File: src/rtl/rom_boot_loader_pkg.sv
//------------------------------------------------------------------------------
// Module   : rom_boot_loader_pkg
// Purpose  : Shared constants and loader state encoding for rom_boot_loader.
// Revision : 1.0 - initial release
//------------------------------------------------------------------------------
`default_nettype none

package rom_boot_loader_pkg;

   // Bytes that make up one little-endian instruction word
   localparam int c_BYTES_PER_WORD = 4;
   // Bytes in the word-count header that precedes the image
   localparam int c_HDR_BYTES      = 2;

   // Loader sequencing states
   typedef enum logic [2:0] {
      ST_LEN_LO  = 3'd0,
      ST_LEN_HI  = 3'd1,
      ST_DATA    = 3'd2,
      ST_WRITE   = 3'd3,
      ST_CSUM    = 3'd4,
      ST_LAUNCH  = 3'd5,
      ST_RUN     = 3'd6,
      ST_ERR     = 3'd7
   } boot_state_t;

   // Width of the header byte concatenation
   function automatic int hdr_bits();
      return 8 * c_HDR_BYTES;
   endfunction

endpackage

`default_nettype wire

File: src/rtl/rom_boot_loader_assembler.sv
//------------------------------------------------------------------------------
// Module   : rom_boot_loader_assembler
// Purpose  : Collects bytes into a 32-bit little-endian word. word_next shows
//            the word as it will look once byte_in is loaded; word_valid
//            flags the load that completes a word.
// Revision : 1.0 - initial release
//------------------------------------------------------------------------------
`default_nettype none

module rom_boot_loader_assembler
   import rom_boot_loader_pkg::*;
(
   input  logic        clk,
   input  logic        reset,
   input  logic        clear,
   input  logic        load,
   input  logic [7:0]  byte_in,
   output logic [31:0] word_next,
   output logic        word_valid
);

   localparam int                 c_CNT_W   = $clog2(c_BYTES_PER_WORD);
   localparam logic [c_CNT_W-1:0] c_CNT_ONE = c_CNT_W'(1);
   localparam logic [c_CNT_W-1:0] c_CNT_END = c_CNT_W'(c_BYTES_PER_WORD - 1);

   logic [c_CNT_W-1:0] r_count;
   logic [31:8]        r_word;

   // Newest byte enters at the top, so after four loads byte 0 sits in [7:0]
   assign word_next  = {byte_in, r_word[31:8]};
   assign word_valid = load && (r_count == c_CNT_END);

   // Shift register and byte counter; counter wraps to 0 after a full word
   always_ff @(posedge clk or posedge reset) begin
      if (reset) begin
         r_count <= '0;
         r_word  <= '0;
      end else if (clear) begin
         r_count <= '0;
         r_word  <= '0;
      end else if (load) begin
         r_count <= r_count + c_CNT_ONE;
         r_word  <= word_next[31:8];
      end
   end

endmodule

`default_nettype wire

File: src/rtl/rom_boot_loader.sv
//------------------------------------------------------------------------------
// Module   : rom_boot_loader
// Purpose  : Receives a length-prefixed byte image, writes it word by word
//            into inst_rom through its load port, then releases the CPU.
//            Optional feature macro BOOT_CHECKSUM_EN: when defined, one XOR
//            checksum byte must follow the image before launch.
// Revision : 1.0 - initial release
//------------------------------------------------------------------------------
`default_nettype none

module rom_boot_loader
   import rom_boot_loader_pkg::*;
#(
   parameter int          DEPTH_WORDS = 32,
   parameter logic [31:0] START_PC    = 32'h0000_0000,
   parameter int          LEN_W       = 16
)(
   input  logic        clk,
   input  logic        reset,
   input  logic        rx_valid,
   input  logic [7:0]  rx_data,
   output logic        rx_ready,
   output logic        write_enable,
   output logic [31:0] tb_inst,
   output logic [31:0] tb_addr,
   output logic        go,
   output logic        cpu_reset,
   output logic [31:0] start_pc,
   output logic        done,
   output logic        error
);

   localparam logic [LEN_W-1:0] c_DEPTH   = LEN_W'(DEPTH_WORDS);
   localparam logic [LEN_W-1:0] c_IDX_ONE = LEN_W'(1);

   boot_state_t      r_state;
   logic             r_rx_ready;
   logic             r_write_enable;
   logic [31:0]      r_tb_inst;
   logic [31:0]      r_tb_addr;
   logic             r_go;
   logic             r_cpu_reset;
   logic [31:0]      r_start_pc;
   logic             r_done;
   logic             r_error;
   logic [7:0]       r_len_lo;
   logic [LEN_W-1:0] r_len;
   logic [LEN_W-1:0] r_idx;
`ifdef BOOT_CHECKSUM_EN
   logic [7:0]       r_csum;
`endif

   logic             w_xfer;
   logic [LEN_W-1:0] w_hdr_len;
   logic [LEN_W-1:0] w_idx_inc;
   logic [31:0]      w_word_next;
   logic             w_word_valid;

   assign w_xfer    = rx_valid & r_rx_ready;
   assign w_hdr_len = LEN_W'({rx_data, r_len_lo});
   assign w_idx_inc = r_idx + c_IDX_ONE;

   rom_boot_loader_assembler u_asm (
      .clk        (clk),
      .reset      (reset),
      .clear      (r_state == ST_LEN_LO),
      .load       (w_xfer && (r_state == ST_DATA)),
      .byte_in    (rx_data),
      .word_next  (w_word_next),
      .word_valid (w_word_valid)
   );

   // Loader FSM; every output is a register updated alongside the state
   always_ff @(posedge clk or posedge reset) begin
      if (reset) begin
         r_state        <= ST_LEN_LO;
         r_rx_ready     <= 1'b0;
         r_write_enable <= 1'b0;
         r_tb_inst      <= '0;
         r_tb_addr      <= '0;
         r_go           <= 1'b0;
         r_cpu_reset    <= 1'b1;
         r_start_pc     <= START_PC;
         r_done         <= 1'b0;
         r_error        <= 1'b0;
         r_len_lo       <= '0;
         r_len          <= '0;
         r_idx          <= '0;
`ifdef BOOT_CHECKSUM_EN
         r_csum         <= '0;
`endif
      end else begin
         r_write_enable <= 1'b0;
         case (r_state)
            ST_LEN_LO: begin
               r_rx_ready <= 1'b1;
               r_idx      <= '0;
`ifdef BOOT_CHECKSUM_EN
               r_csum     <= '0;
`endif
               if (w_xfer) begin
                  r_len_lo <= rx_data;
                  r_state  <= ST_LEN_HI;
               end
            end
            ST_LEN_HI: begin
               if (w_xfer) begin
                  r_len <= w_hdr_len;
                  // Full-width compare so oversize counts are never aliased
                  if (w_hdr_len > c_DEPTH) begin
                     r_state    <= ST_ERR;
                     r_rx_ready <= 1'b0;
                     r_error    <= 1'b1;
                  end else if (w_hdr_len == '0) begin
`ifdef BOOT_CHECKSUM_EN
                     r_state    <= ST_CSUM;
`else
                     r_state    <= ST_LAUNCH;
                     r_rx_ready <= 1'b0;
                     r_go       <= 1'b1;
                     r_start_pc <= START_PC;
`endif
                  end else begin
                     r_state <= ST_DATA;
                  end
               end
            end
            ST_DATA: begin
               if (w_xfer) begin
`ifdef BOOT_CHECKSUM_EN
                  r_csum <= r_csum ^ rx_data;
`endif
                  if (w_word_valid) begin
                     r_state        <= ST_WRITE;
                     r_rx_ready     <= 1'b0;
                     r_write_enable <= 1'b1;
                     r_tb_inst      <= w_word_next;
                     r_tb_addr      <= 32'({r_idx, 2'b00});
                  end
               end
            end
            ST_WRITE: begin
               r_idx <= w_idx_inc;
               if (w_idx_inc == r_len) begin
`ifdef BOOT_CHECKSUM_EN
                  r_state    <= ST_CSUM;
                  r_rx_ready <= 1'b1;
`else
                  r_state    <= ST_LAUNCH;
                  r_go       <= 1'b1;
                  r_start_pc <= START_PC;
`endif
               end else begin
                  r_state    <= ST_DATA;
                  r_rx_ready <= 1'b1;
               end
            end
`ifdef BOOT_CHECKSUM_EN
            ST_CSUM: begin
               if (w_xfer) begin
                  r_rx_ready <= 1'b0;
                  if (rx_data == r_csum) begin
                     r_state    <= ST_LAUNCH;
                     r_go       <= 1'b1;
                     r_start_pc <= START_PC;
                  end else begin
                     r_state <= ST_ERR;
                     r_error <= 1'b1;
                  end
               end
            end
`endif
            ST_LAUNCH: begin
               // go has already been high for one cycle; now free the CPU
               r_state     <= ST_RUN;
               r_cpu_reset <= 1'b0;
               r_done      <= 1'b1;
            end
            ST_RUN: begin
               r_rx_ready <= 1'b0;
            end
            ST_ERR: begin
               r_rx_ready  <= 1'b0;
               r_go        <= 1'b0;
               r_cpu_reset <= 1'b1;
            end
            default: begin
               r_state    <= ST_ERR;
               r_rx_ready <= 1'b0;
               r_error    <= 1'b1;
            end
         endcase
      end
   end

   assign rx_ready     = r_rx_ready;
   assign write_enable = r_write_enable;
   assign tb_inst      = r_tb_inst;
   assign tb_addr      = r_tb_addr;
   assign go           = r_go;
   assign cpu_reset    = r_cpu_reset;
   assign start_pc     = r_start_pc;
   assign done         = r_done;
   assign error        = r_error;

endmodule

`default_nettype wire

File: config.mk
export PLATFORM = asap7
export DESIGN_NAME = rom_boot_loader
export DESIGN_NICKNAME = d
export VERILOG_FILES = /design/src/rtl/rom_boot_loader_pkg.sv /design/src/rtl/rom_boot_loader_assembler.sv /design/src/rtl/rom_boot_loader.sv
export SDC_FILE = /design/constraint.sdc
export NUM_CORES = 1
export LEC_CHECK = 0
export BUFFER_PORTS_ARGS = -buffer_cell BUFx2_ASAP7_75t_R
export CORE_MARGIN = 1
export CORE_UTILIZATION = 30
export CORNER = TC
export CTS_BUF_LIST = BUFx8_ASAP7_75t_R
export DETAILED_ROUTE_END_ITERATION = 6
export GPL_TIMING_DRIVEN = 0
export SYNTH_ARGS = -nofsm -noshare
export SYNTH_HDL_FRONTEND = slang
export SYNTH_SLANG_ARGS = --single-unit
File: constraint.sdc
# times in ps, capacitances in fF
create_clock -name clk -period 615 [get_ports clk]
set_input_delay 123 -clock clk [delete_from_list [all_inputs] [get_ports clk]]
set_output_delay 123 -clock clk [all_outputs]
set_load 2 [all_outputs]
---- After elaboration in Yosys (flattened, before gate mapping) ----
Index checks and enable logic that the tools add are counted.
storage, ports and cells
  flip-flop bits (word level) ............. 155
  bits of input ports ..................... 11
  output and inout port bits .............. 102
cells by class
  $add $sub $neg .......................... 2
  order comparisons ....................... 1
  eq/ne operators ......................... 18
  mux-type cells .......................... 37
  bitwise logic cells ..................... 4
  reductions and logical operators ........ 19
operators by type and width
  kind                                                                               number
  32-bit two-way mux                                                                 4
  32-bit case mux with 2 select lines                                                1
  24-bit two-way mux                                                                 2
  16-bit case mux with 2 select lines                                                1
  3-bit two-way mux                                                                  7
  3-bit case mux with 6 select lines                                                 1
  16-bit by 1-bit adder with 16-bit output (second input constant)                   1
  16-bit equality test                                                               1
  16-bit by 6-bit greater-than comparator with 1-bit output (second input constant)  1
  16-bit logical NOT                                                                 1
  2-bit != test (second input constant)                                              8
  1-bit two-way mux                                                                  15
  5-bit AND reduction                                                                3
  3-bit equality test (second input constant)                                        3
  2-bit nonzero test                                                                 4
  3-bit by 2-bit equality test with 1-bit output (second input constant)             2
  3-bit AND reduction                                                                2
  6-bit AND reduction                                                                1
  6-bit OR reduction                                                                 1
  1-bit case mux with 5 select lines                                                 1
  2-bit two-way mux                                                                  2
  1-bit case mux with 2 select lines                                                 2
  2-bit AND reduction                                                                2
  3-bit by 1-bit equality test with 1-bit output (second input constant)             1
  11 further kinds                                                                   14

---- Logic depth before layout (Yosys ltp) ----
Gate-level depths: netlist of run 1.
  word-level depth ........................ 6
  gate-level depth with buffers ........... 8

---- Cells and area by module ----
Synthesis of run 1 repeated with hierarchy kept, for this count alone.
unflattened totals
  cell total of the unflattened synthesis .. 670
  area total of the unflattened synthesis .. 95.543 µm²
modules (own cells, without submodules)
  module                     times used  cells each  area an instance (µm²)  seq. area each (µm²)
  rom_boot_loader            1           548         76.880                  36.771
  rom_boot_loader_assembler  1           122         18.662                  9.856

---- Worst setup path after synthesis of run 1 ----
Ideal clock, no wire load.
  kind .................................... flip-flop to flip-flop
  start point ............................. register r_idx[6]
  end point ............................... register r_state[0]
  setup time .............................. 18.8 ps
  arrival time ............................ 327.0 ps
  path slack .............................. 269.2 ps
  stages on the path, launching flop included .. 8
  buffers on the path ..................... 1
  clock period less this slack ............ 345.8 ps
  cell sequence ........................... DFFASRHQNx1 > OR4x1 > BUFx6f > OR4x2 > XNOR2x2 > AND5x1 > AND5x2 > OA21x2
between the ends
  longest elaborated chain between the ends .. 4
RTL lines
  element                                   line                    RTL
  start, declared                           rom_boot_loader.sv:48   logic [LEN_W-1:0] r_idx;
  start signal, assigned                    rom_boot_loader.sv:143  r_idx <= w_idx_inc;
  16-bit by 1-bit adder with 16-bit output  rom_boot_loader.sv:61   assign w_idx_inc = r_idx + c_IDX_ONE;
  16-bit equality test                      rom_boot_loader.sv:144  if (w_idx_inc == r_len) begin
  3-bit two-way mux                         rom_boot_loader.sv:144
  3-bit case mux with 6 select lines        rom_boot_loader.sv:94   case (r_state)
  end signal, assigned                      rom_boot_loader.sv:103  r_state <= ST_LEN_HI;
  end signal, assigned                      rom_boot_loader.sv:149  r_state <= ST_LAUNCH;
  end signal, assigned                      rom_boot_loader.sv:154  r_state <= ST_DATA;
  end, declared                             rom_boot_loader.sv:36   boot_state_t r_state;
No other way between the ends.
A chain may end at the register's enable or synchronous reset.

---- Worst setup path in the final report of run 1 ----
Ends and elaborated chain as after synthesis.

==> out/results.ini, run 1 <==
[finish]
stdcell_count = 1040
drive_above_1_share = 0.357
area_delta_synth_final_pct = 22.8
nFillCells = 1555
nets = 908
fin_util = 0.373
final_area_um2 = 116
diodes = 0

[clock_tree]
path_clk_slew_ps = 17
hold_buffers = 0
cts_tree = done
htreeDepth = 4
numCtsBuffers = 17
clock_latency_ps = 63
cts_resized = 0
clockBufferDepth = 2
cts_sinks = 123
cts_root_buf = BUFx8
cts_setup_buffers = 0

[route]
routed_wl_um = 1930
vias_per_cell = 5.96
vias = 6202
firstDrtPassIters = 4
wire_per_inst_um = 1.85
drt_iter0_markers = 126
drc_errors = 0
ant_nets = 0

[die]
initial_core_util = 0.304
core_um2 = 310
rows = 65
die_h_um = 19.7
die_x_um = 19.7
ios = 113
dieArea_um2 = 389

[worst_setup_path]
path_class = reg -> reg
critPathTopFamily = simple AND/OR/NAND/NOR gates
arrival_ps = 416
worstSetupStartpointType = flip-flop
cp.required_ps = 660
crit_path_end_kind = flip-flop
worst-path-buf-inv = 1
slowest_delay_ps = 84
critical-path-slowest-cell = DFFASRHQNx1
crit_chain = OR4x1 > BUFx6f > OR4x2 > XNOR2x2 > AND5x1 > AND5x2 > OA21x2
path_max_fanout = 10

[timing]
holdWs_ps = 57.6
fin_ws_ps = 243
fin_skew_ps = 5.21
tns_ps = 0
fmaxAchievable_ghz = 2.69
hold_violations = 0
min_period_ps = 372
fin_crit_sh = 0.605
final_max_slew_viol_count = 0
tightest_slew_ps = 96.5
slew_headroom = 0.698
setup_viol = 0
rsz0062_at_grt = false

[pwr]
p_sw_frac = 0.292
p_total_mw = 0.450
comb_power_share = 0.097
clockPowerShare = 0.482
p_int_mw = 0.319
p_sw_mw = 0.132
p_leak_nw = 96.0
pwr-share-seq = 0.421
vdd_ir_drop_max_v = 0.00152
powerDensity_mw_per_mm2 = 3900

[yosys]
yosys.area.top_type = DFFASRHQNx1
synth_warnings = 1
syn_area_um2 = 94.2
yosys-top-cells-area = DFFASRHQNx1 (50%), OA21x2 (9.3%), NAND2x1 (6.5%)
synthMostInstantiatedCell = DFFASRHQNx1
ys_types = 40
ys_ff_latch = 123
seq_area_frac_synth = 0.495
syn_inst = 643
async_reset_ff_frac = 1.00
synth_top_cell_area_share = 0.495
syn_area_per_cell_um2 = 0.146
ys.flop_type = DFFASRHQNx1
synth_common_cells = DFFASRHQNx1 (123), OA21x2 (86), BUFx2 (75), INVx1 (75), NAND2x1 (70)

[place]
io_buffers = 64
placed_area_um2 = 111
place_congestion = 0.535
pre_cts_slack_ps = 214
dp_hpwl_um = 1450
post-place-cells = 1008

[global_routing]
grt-ovfl-total = 0
grt_pass1_wl_um = 3000
grt_max_degree = 55
grt_use_total = 0.0610
grt_pass1_vias = 5754

[status]
status = complete, no violations

[run]
drv_cap = 0

[min_path]
hold_path_class = reg -> reg

## routing by layer
layer,GRT usage,wire length (um)
M2,0.151,842
M3,0.111,874
M4,0.0189,141
M5,0.0187,66
M6,0,0
M7,0,0
## worst paths after layout
| kind | startpoint | endpoint | slack [ps] | cells past startpoint |
|---|---|---|---|---|
| hold reg to reg | cpu_reset | cpu_reset | 58 | 1 |
| setup / recovery | r_idx[6] | r_state[0] | 243 | 7 |
| setup reg to reg | r_idx[6] | r_state[0] | 243 | 7 |
| min in group asynchronous | reset | tb_addr[6] | 72 | 2 |
| max in group asynchronous | reset | tb_addr[17] | 407 | 4 |
| hold / removal | cpu_reset | cpu_reset | 58 | 1 |
## flip-flops by register name, summed over array words and instances, names as in the netlist
| name | flops |
|---|---|
| cpu_reset | 1 |
| done | 1 |
| error | 1 |
| go | 1 |
| r_idx | 16 |
| r_len | 16 |
| r_len_lo | 8 |
| r_state | 3 |
| rx_ready | 1 |
| tb_addr | 16 |
| tb_inst | 32 |
| u_asm.r_count | 2 |
| u_asm.r_word | 24 |
| write_enable | 1 |
## worst reg2reg max path: cells and delay by family (launching register included)
| family | cells | stage delay [ps] |
|---|---|---|
| simple gates | 4 | 186 |
| flops | 1 | 84 |
| buf+inv | 1 | 24 |
| compound gates | 1 | 29 |
| xor+xnor | 1 | 32 |
## layout by cell type (no fill, tap or decap), types with 3 or more instances in the layout
| master | instances |
|---|---|
| BUFx8 | 21 |
| BUFx2 | 139 |
| NOR2x1 | 13 |
| BUFx3 | 3 |
| INVx1 | 75 |
| AO32x1 | 5 |
| AOI21x1 | 15 |
| OR2x2 | 14 |
| OR3x1 | 31 |
| AND2x2 | 6 |
| TIEHIx1 | 123 |
| OA211x2 | 3 |
| OAI21x1 | 35 |
| AND3x1 | 13 |
| INVx4 | 5 |
| BUFx6f | 5 |
| OA21x2 | 86 |
| AO21x1 | 10 |
| OR4x2 | 3 |
| XNOR2x2 | 18 |
| OR4x1 | 7 |
| NAND2x1 | 70 |
| XOR2x2 | 4 |
| AND4x1 | 4 |
| TIELOx1 | 48 |
| DFFASRHQNx1 | 123 |
## power by group through the flow
stage               clock network, mW  logic (mW)  registers [mW]
floorplan                           0      0.0312           0.195
global placement                    0      0.0414           0.196
detailed placement                  0      0.0435           0.194
CTS                             0.220      0.0436           0.190
global route                    0.227      0.0466           0.190
finish                          0.217      0.0436           0.190
## cell type report
type	count	area [um^2]	area share
Sequential cell	123	46.6	0.403
Multi-Input combinational cell	358	37.4	0.323
Tie cell	171	7.48	0.0647
Buffer	85	6.81	0.0589
Timing Repair Buffer	66	5.54	0.0479
Tap cell	130	3.79	0.0328
Clock buffer	19	3.32	0.0288
Inverter	75	3.32	0.0288
Clock inverter	13	1.34	0.0116
## logic make-up (layout without fill, tap and decap cells)
logic type | after synthesis | count (layout) | synth area share
flip-flops | 123 | 123 | 0.495
AND/OR/NAND/NOR | 171 | 171 | 0.167
XOR/XNOR | 24 | 24 | 0.0412
AO/OA/AOI/OAI | 163 | 163 | 0.189
other | 2 | 171 | 0.000929
buffers and inverters | 160 | 258 | 0.107
(Power assumes the default switching activity.)
==> run 2, diff against run 1 <==
clock period = 315 ps   (was 615 ps; I/O delays follow)
==> run 2 against run 1 <==
Effect of this change: the flow now finishes with violations (negative setup slack); largest cell class unchanged; die area unchanged; sequential cell count unchanged; non-clock buffer count up 21; core utilization up 0.77 points; setup slack worse by 270 ps; combinational power up 95%.
==> out/results.ini, run 2 (synthesis results as in run 1) <==
[clock_tree]
path_clk_slew_ps = 17  ; about the same
htreeDepth = 4  ; unchanged
clock_latency_ps = 64  ; about the same
cts_root_buf = BUFx8
cts_tree = done
hold_buffers = 0  ; unchanged
numCtsBuffers = 17  ; unchanged
cts_sinks = 123  ; unchanged
clockBufferDepth = 2  ; unchanged

[worst_setup_path]
worst-path-buf-inv = 2  ; +1
arrival_ps = 389  ; -27 ps
path_class = reg -> reg
worstSetupStartpoint = r_idx[0]
cp.required_ps = 359  ; -300 ps
crit-reg2reg-launch = r_idx[0]
crit_chain = BUFx6f > OR4x2 > BUFx6f > OR3x2 > XNOR2x2 > OA21x2 > AND5x2 > OA21x2
path_max_fanout = 6  ; -4
critPathTopFamily = simple AND/OR/NAND/NOR gates
crit_path_end_kind = flip-flop
slowest_delay_ps = 60  ; -24 ps
critical-path-slowest-cell = DFFASRHQNx1
worstSetupStartpointType = flip-flop

[status]
status = finished, violations left
violations = negative setup slack

[place]
io_buffers = 64  ; unchanged
place_congestion = 0.532  ; -0.45%
dp_hpwl_um = 1440  ; -0.20%
post-place-cells = 1008  ; unchanged
pre_cts_slack_ps = -45.5  ; -260 ps

[min_path]
hold_path_class = in -> async

[finish]
multiInputGateArea_um2 = 37.7  ; +0.86%
seq_area_um2 = 46.6  ; unchanged
area_delta_synth_final_pct = 25.3
nets = 930  ; +2.4%
nFillCells = 1564  ; +0.58%
drive_above_1_share = 0.378  ; +0.0205
mostFrequentLayoutCell = BUFx2
most-common-layout-cells = BUFx2 (128), DFFASRHQNx1 (123), TIEHIx1 (123)
stdcell_count = 1062  ; +2.1%
diodes = 0  ; unchanged
largest_register_ffs = 32  ; unchanged

[global_routing]
grt_pass1_wl_um = 3140  ; +4.7%
grt_pass1_vias = 6022  ; +4.7%
grt_max_degree = 53  ; -3.6%
grt-ovfl-total = 0  ; unchanged
grt_use_total = 0.0645  ; +0.00348

[timing]
fin_crit_sh = 1.10  ; +0.491
tightest_slew_ps = 85.1  ; -11.4 ps
final_max_slew_viol_count = 0  ; unchanged
slew_headroom = 0.734  ; +0.0356
holdWs_ps = 12.7  ; -45.0 ps
fin_skew_ps = 4.55  ; -0.658 ps
tns_ps = -111  ; -111 ps
hold_violations = 0  ; unchanged
fin_ws_ps = -29.9  ; -273 ps
rsz0062_at_grt = true
fmaxAchievable_ghz = 2.90  ; +7.8%
setup_viol = 5  ; +5
min_period_ps = 345  ; -26.8 ps

[die]
dieArea_um2 = 389  ; unchanged
initial_core_util = 0.304  ; unchanged
die_x_um = 19.7  ; unchanged
core_um2 = 310  ; unchanged
ios = 113  ; unchanged
rows = 65  ; unchanged
die_h_um = 19.7  ; unchanged

[route]
m3_length_um = 935  ; +7.0%
drt_iter0_markers = 199  ; +58%
firstDrtPassIters = 4  ; unchanged
vias_per_cell = 6.13  ; +2.8%
wl_m4_um = 154  ; +9.2%
m2_length_um = 857  ; +1.8%
ant_nets = 0  ; unchanged
routed_wl_um = 2010  ; +4.5%
vias = 6508  ; +4.9%
wire_per_inst_um = 1.89  ; +2.4%
drc_errors = 0  ; unchanged

[pwr]
p_leak_nw = 101  ; +5.6%
powerDensity_mw_per_mm2 = 7360  ; +89%
vdd_ir_drop_max_v = 0.00273  ; +80%
p_total_mw = 0.869  ; +93%

[run]
drv_cap = 0  ; unchanged

-- run 2: cell count changes in the layout (fill, tap and decap cells not counted), sizes merged --
cell | previous run | this run
INV | 87 | 89
BUF | 170 | 190
-- run 2: through the flow --
stage | area (um^2) | utilization
floorplan | 102 | -
global placement | 110 | 0.355
detailed placement | 111 | 0.358
CTS | 117 | 0.379
global route | 118 | 0.381
finish | 118 | 0.381
-- run 2: metal layers --
| metal | share of wire | GRT usage | vias up |
|---|---|---|---|
| M7 | 0 | 0 | - |
| M2 | 0.43 | 0.156 | 3646 |
| M5 | 0.032 | 0.0188 | 0 |
| M6 | 0 | 0 | 0 |
| M4 | 0.077 | 0.0205 | 87 |
| M3 | 0.46 | 0.121 | 343 |
| M1 | - | - | 2432 |
-- run 2: final cells by class --
cell class | count | share of cell area
Buffer | 83 | 0.0586
Clock buffer | 18 | 0.0267
Clock inverter | 14 | 0.0116
Inverter | 75 | 0.0284
Multi-Input combinational cell | 358 | 0.320
Sequential cell | 123 | 0.395
Tap cell | 130 | 0.0321
Tie cell | 171 | 0.0634
Timing Repair Buffer | 89 | 0.0640
Timing Repair inverter | 1 | 0.000494
-- run 2: worst paths after layout --
| path | end | slack, ps | cells after the start |
|---|---|---|---|
| max reg2reg | r_state[0] | -30 | 8 |
| min reg2reg | cpu_reset | 57 | 1 |
| min | tb_inst[8] | 13 | 2 |
| max | r_state[0] | -30 | 8 |
| max in group asynchronous | cpu_reset | 188 | 3 |
| min in group clk | r_len_lo[6] | 32 | 2 |
-- run 2: report_power, final --
part | total [mW] | leakage, nW | internal (mW) | switching (mW)
sequential | 0.371 | 22.5 | 0.365 | 0.00525
clock | 0.413 | 5.62 | 0.212 | 0.200
combinational | 0.0852 | 73.2 | 0.0339 | 0.0512
-- run 2: what timing repair did --
| action | CTS | global route |
|---|---|---|
| setup buffers | 19 | 4 |
| gates cloned | 0 | 1 |
| pin swaps | 9 | 6 |
| resized for setup | 8 | 17 |
| setup endpoints to repair | 55 | 54 |
-- run 2: worst reg2reg max path, stage by stage (launching register included) --
cell and delay, ps:
DFFASRHQNx1 60, BUFx6f 23, OR4x2 48, BUFx6f 26, OR3x2 39, XNOR2x2 31
OA21x2 23, AND5x2 48, OA21x2 29
==> run 3, diff against run 2 <==
ABC_AREA = 1   (was unset)
==> run 3 against run 2 <==
Effect of this change: the run still ends with negative setup slack unresolved; count of clock-buffer cells in the layout is 1 higher; die area up 1.1%; final cell count is 5.6% higher; sequential power fell by 25%; core utilization grew 0.56 points; final area up 2.1%; sequential share of layout area down 0.81 points; setup slack got worse by 4.3 ps; area after synthesis rose by 1.2%; critical path type unchanged; highest routed layer unchanged.
==> out/results.ini, run 3 <==
[die]
die_h_um = 19.8  ; +0.54%
core_um2 = 312  ; +0.61%
ios = 113  ; unchanged
dieArea_um2 = 393  ; +1.1%
die_x_um = 19.8  ; +0.54%
rows = 65  ; unchanged
initial_core_util = 0.306  ; +0.00180

[global_routing]
busiest_layer = M2
grtUsagem4 = 0.0249  ; +0.00445
grt_use_m3 = 0.121  ; -0.000309
grt-ovfl-total = 0  ; unchanged
grt_pass1_wl_um = 3180  ; +1.2%
grt_use_total = 0.0647  ; +0.000247
grtUsagem2 = 0.155  ; -0.00112
grt_pass1_vias = 6047  ; +0.42%
grt_max_degree = 56  ; +5.7%

[status]
status = finished, violations left
violations = negative setup slack

[yosys]
ys_types = 33  ; -18%
ys_ff_latch = 123  ; unchanged
yosys.area.top_type = DFFASRHQNx1
yosys-top-cells-area = DFFASRHQNx1 (49%), NOR2x1 (9.2%), AO21x1 (7.2%)
seq_area_frac_synth = 0.489  ; -0.00591
syn_inst = 693  ; +7.8%
syn_area_um2 = 95.3  ; +1.2%
synth_top_cell_area_share = 0.489  ; -0.00591
async_reset_ff_frac = 1.00  ; unchanged
syn_area_per_cell_um2 = 0.138  ; -6.1%
synthMostInstantiatedCell = INVx1
synth_common_cells = INVx1 (126), DFFASRHQNx1 (123), NOR2x1 (100), AO21x1 (79), BUFx2 (78)
synth_warnings = 1  ; unchanged
ys.flop_type = DFFASRHQNx1

[finish]
stdcell_count = 1121  ; +5.6%
nets = 989  ; +6.3%
area_delta_synth_final_pct = 26.4
mostFrequentLayoutCell = BUFx2
nFillCells = 1578  ; +0.90%
diodes = 0  ; unchanged
drive_above_1_share = 0.276  ; -0.101
largest_register_ffs = 32  ; unchanged
most-common-layout-cells = BUFx2 (128), DFFASRHQNx1 (123), TIEHIx1 (123)

[worst_setup_path]
arrival_ps = 392  ; +3 ps
crit_path_end_kind = flip-flop
worstSetupStartpointType = flip-flop
path_class = reg -> reg
reg2reg_depth = 14  ; +6
cp.required_ps = 358  ; about the same
path_max_fanout = 4  ; -2

[timing]
final_max_slew_viol_count = 0  ; unchanged
min_period_ps = 349  ; +4.30 ps
fin_ws_ps = -34.2  ; -4.30 ps
slew_headroom = 0.693  ; -0.0406
fin_skew_ps = 4.44  ; -0.105 ps
rsz0062_at_grt = true
fin_crit_sh = 1.11  ; +0.0137
setup_viol = 5  ; unchanged
tightest_slew_ps = 98.1  ; +13.0 ps
hold_violations = 0  ; unchanged
fmaxAchievable_ghz = 2.86  ; -1.2%

[pwr]
p_total_mw = 0.752  ; -13%
comb_power_share = 0.062  ; -0.036
p_leak_nw = 99.7  ; -1.6%
p_sw_mw = 0.236  ; -8.2%
powerDensity_mw_per_mm2 = 6240  ; -15%
vdd_ir_drop_max_v = 0.00261  ; -4.5%
clockPowerShare = 0.565  ; +0.090
pwr-share-seq = 0.372  ; -0.055
p_sw_frac = 0.314  ; +0.0180
p_int_mw = 0.516  ; -16%

[route]
vias_per_cell = 5.85  ; -4.5%
routed_wl_um = 2040  ; +1.5%
firstDrtPassIters = 3  ; -1
vias = 6562  ; +0.83%
drc_errors = 0  ; unchanged
wire_per_inst_um = 1.82  ; -3.8%
drt_iter0_markers = 158  ; -21%
ant_nets = 0  ; unchanged

[clock_tree]
clockBufferDepth = 2  ; unchanged
cts_root_buf = BUFx8
hold_buffers = 0  ; unchanged
htreeDepth = 4  ; unchanged
cts_sinks = 123  ; unchanged
numCtsBuffers = 17  ; unchanged
cts_tree = done
clock_latency_ps = 63  ; about the same
path_clk_slew_ps = 16  ; about the same

[place]
io_buffers = 64  ; unchanged
dp_hpwl_um = 1530  ; +6.2%
place_congestion = 0.562  ; +5.6%
post-place-cells = 1058  ; +5.0%

[run]
drv_cap = 0  ; unchanged

[min_path]
hold_path_class = in -> async

## run 3: worst max-delay path, stage by stage (launching register included)
cell	delay (ps)
DFFASRHQNx1	59
BUFx6f	22
NOR2x2	21
NAND2x2	34
NOR2x2	22
BUFx6f	21
NAND3x1	15
AOI21x1	14
NOR2x1	15
NAND2x1	12
NOR2x1	16
NAND2x2	15
NOR3x1	20
NOR2x1	23
OAI21x1	16
## run 3: layer usage
layer / part of all wire / wire length, um / vias to the layer above
M1: - / - / 2547
M2: 0.41 / 836 / 3643
M3: 0.47 / 966 / 304
M7: 0 / 0 / -
M4: 0.089 / 181 / 68
M6: 0 / 0 / 0
M5: 0.029 / 59 / 0
## run 3: kinds of logic (layout without fill, tap and decap cells)
group	after synthesis	count (layout)	share of synthesized area
buffers and inverters	212	341	0.125
and+or+nand+nor	181	181	0.190
AOI/OAI and AO/OA	164	164	0.177
DFF	123	123	0.489
xor gates and xnor gates	11	11	0.0187
other	2	171	0.000918
## run 3: stage by stage
| stage | hold slack (ps) | instance area [um^2] | utilization | worst slack (ps) | TNS [ps] |
|---|---|---|---|---|---|
| after global routing | 14.1 | 120 | 0.386 | -49.8 | -229 |
| after floorplan | 56.2 | 103 | - | -31.9 | -118 |
| after CTS | 16.3 | 119 | 0.381 | -35.4 | -783 |
| final | 14.7 | 120 | 0.386 | -34.2 | -154 |
| after detailed placement | 58.6 | 112 | 0.359 | -65.2 | -2536 |
| after global placement | 58.6 | 111 | 0.357 | -79.8 | -2559 |
## run 3: final cells by class
cell class	instances	area [um^2]	share of cell area
buffer	83	6.71	0.0557
clock buffer	19	3.32	0.0276
clock inverter	13	1.14	0.00944
inverter	129	5.83	0.0484
multi-input combinational	356	37.4	0.310
sequential	123	46.6	0.387
tap	130	3.79	0.0315
tie	171	7.48	0.0621
timing repair buffer	97	8.19	0.0680
## run 3: worst paths after layout
check / slack (ps) / start / to
max in group asynchronous: 172 / reset / r_state[2]
worst min register to register: 58 / go / go
worst min-delay path: 15 / reset / tb_inst[12]
worst max register to register: -34 / r_idx[5] / r_state[2]
worst max-delay path: -34 / r_idx[5] / r_state[2]
min in group clk: 29 / rx_data[5] / r_len[13]
## run 3: what timing repair did
action / in CTS / in global routing
gates resized for setup: 14 / 21
endpoints found under the setup margin: 55 / 62
setup buffers: 19 / 12
pin swaps: 18 / 12
## run 3: power groups by stage
stage	Clock (mW)	Combinational (mW)	Sequential, mW
2_1_floorplan	0	0.0361	0.288
3_3_place_gp	0	0.0429	0.288
3_5_place_dp	0	0.0462	0.287
4_1_cts	0.433	0.0463	0.280
5_1_grt	0.447	0.0507	0.280
6_report	0.425	0.0469	0.280
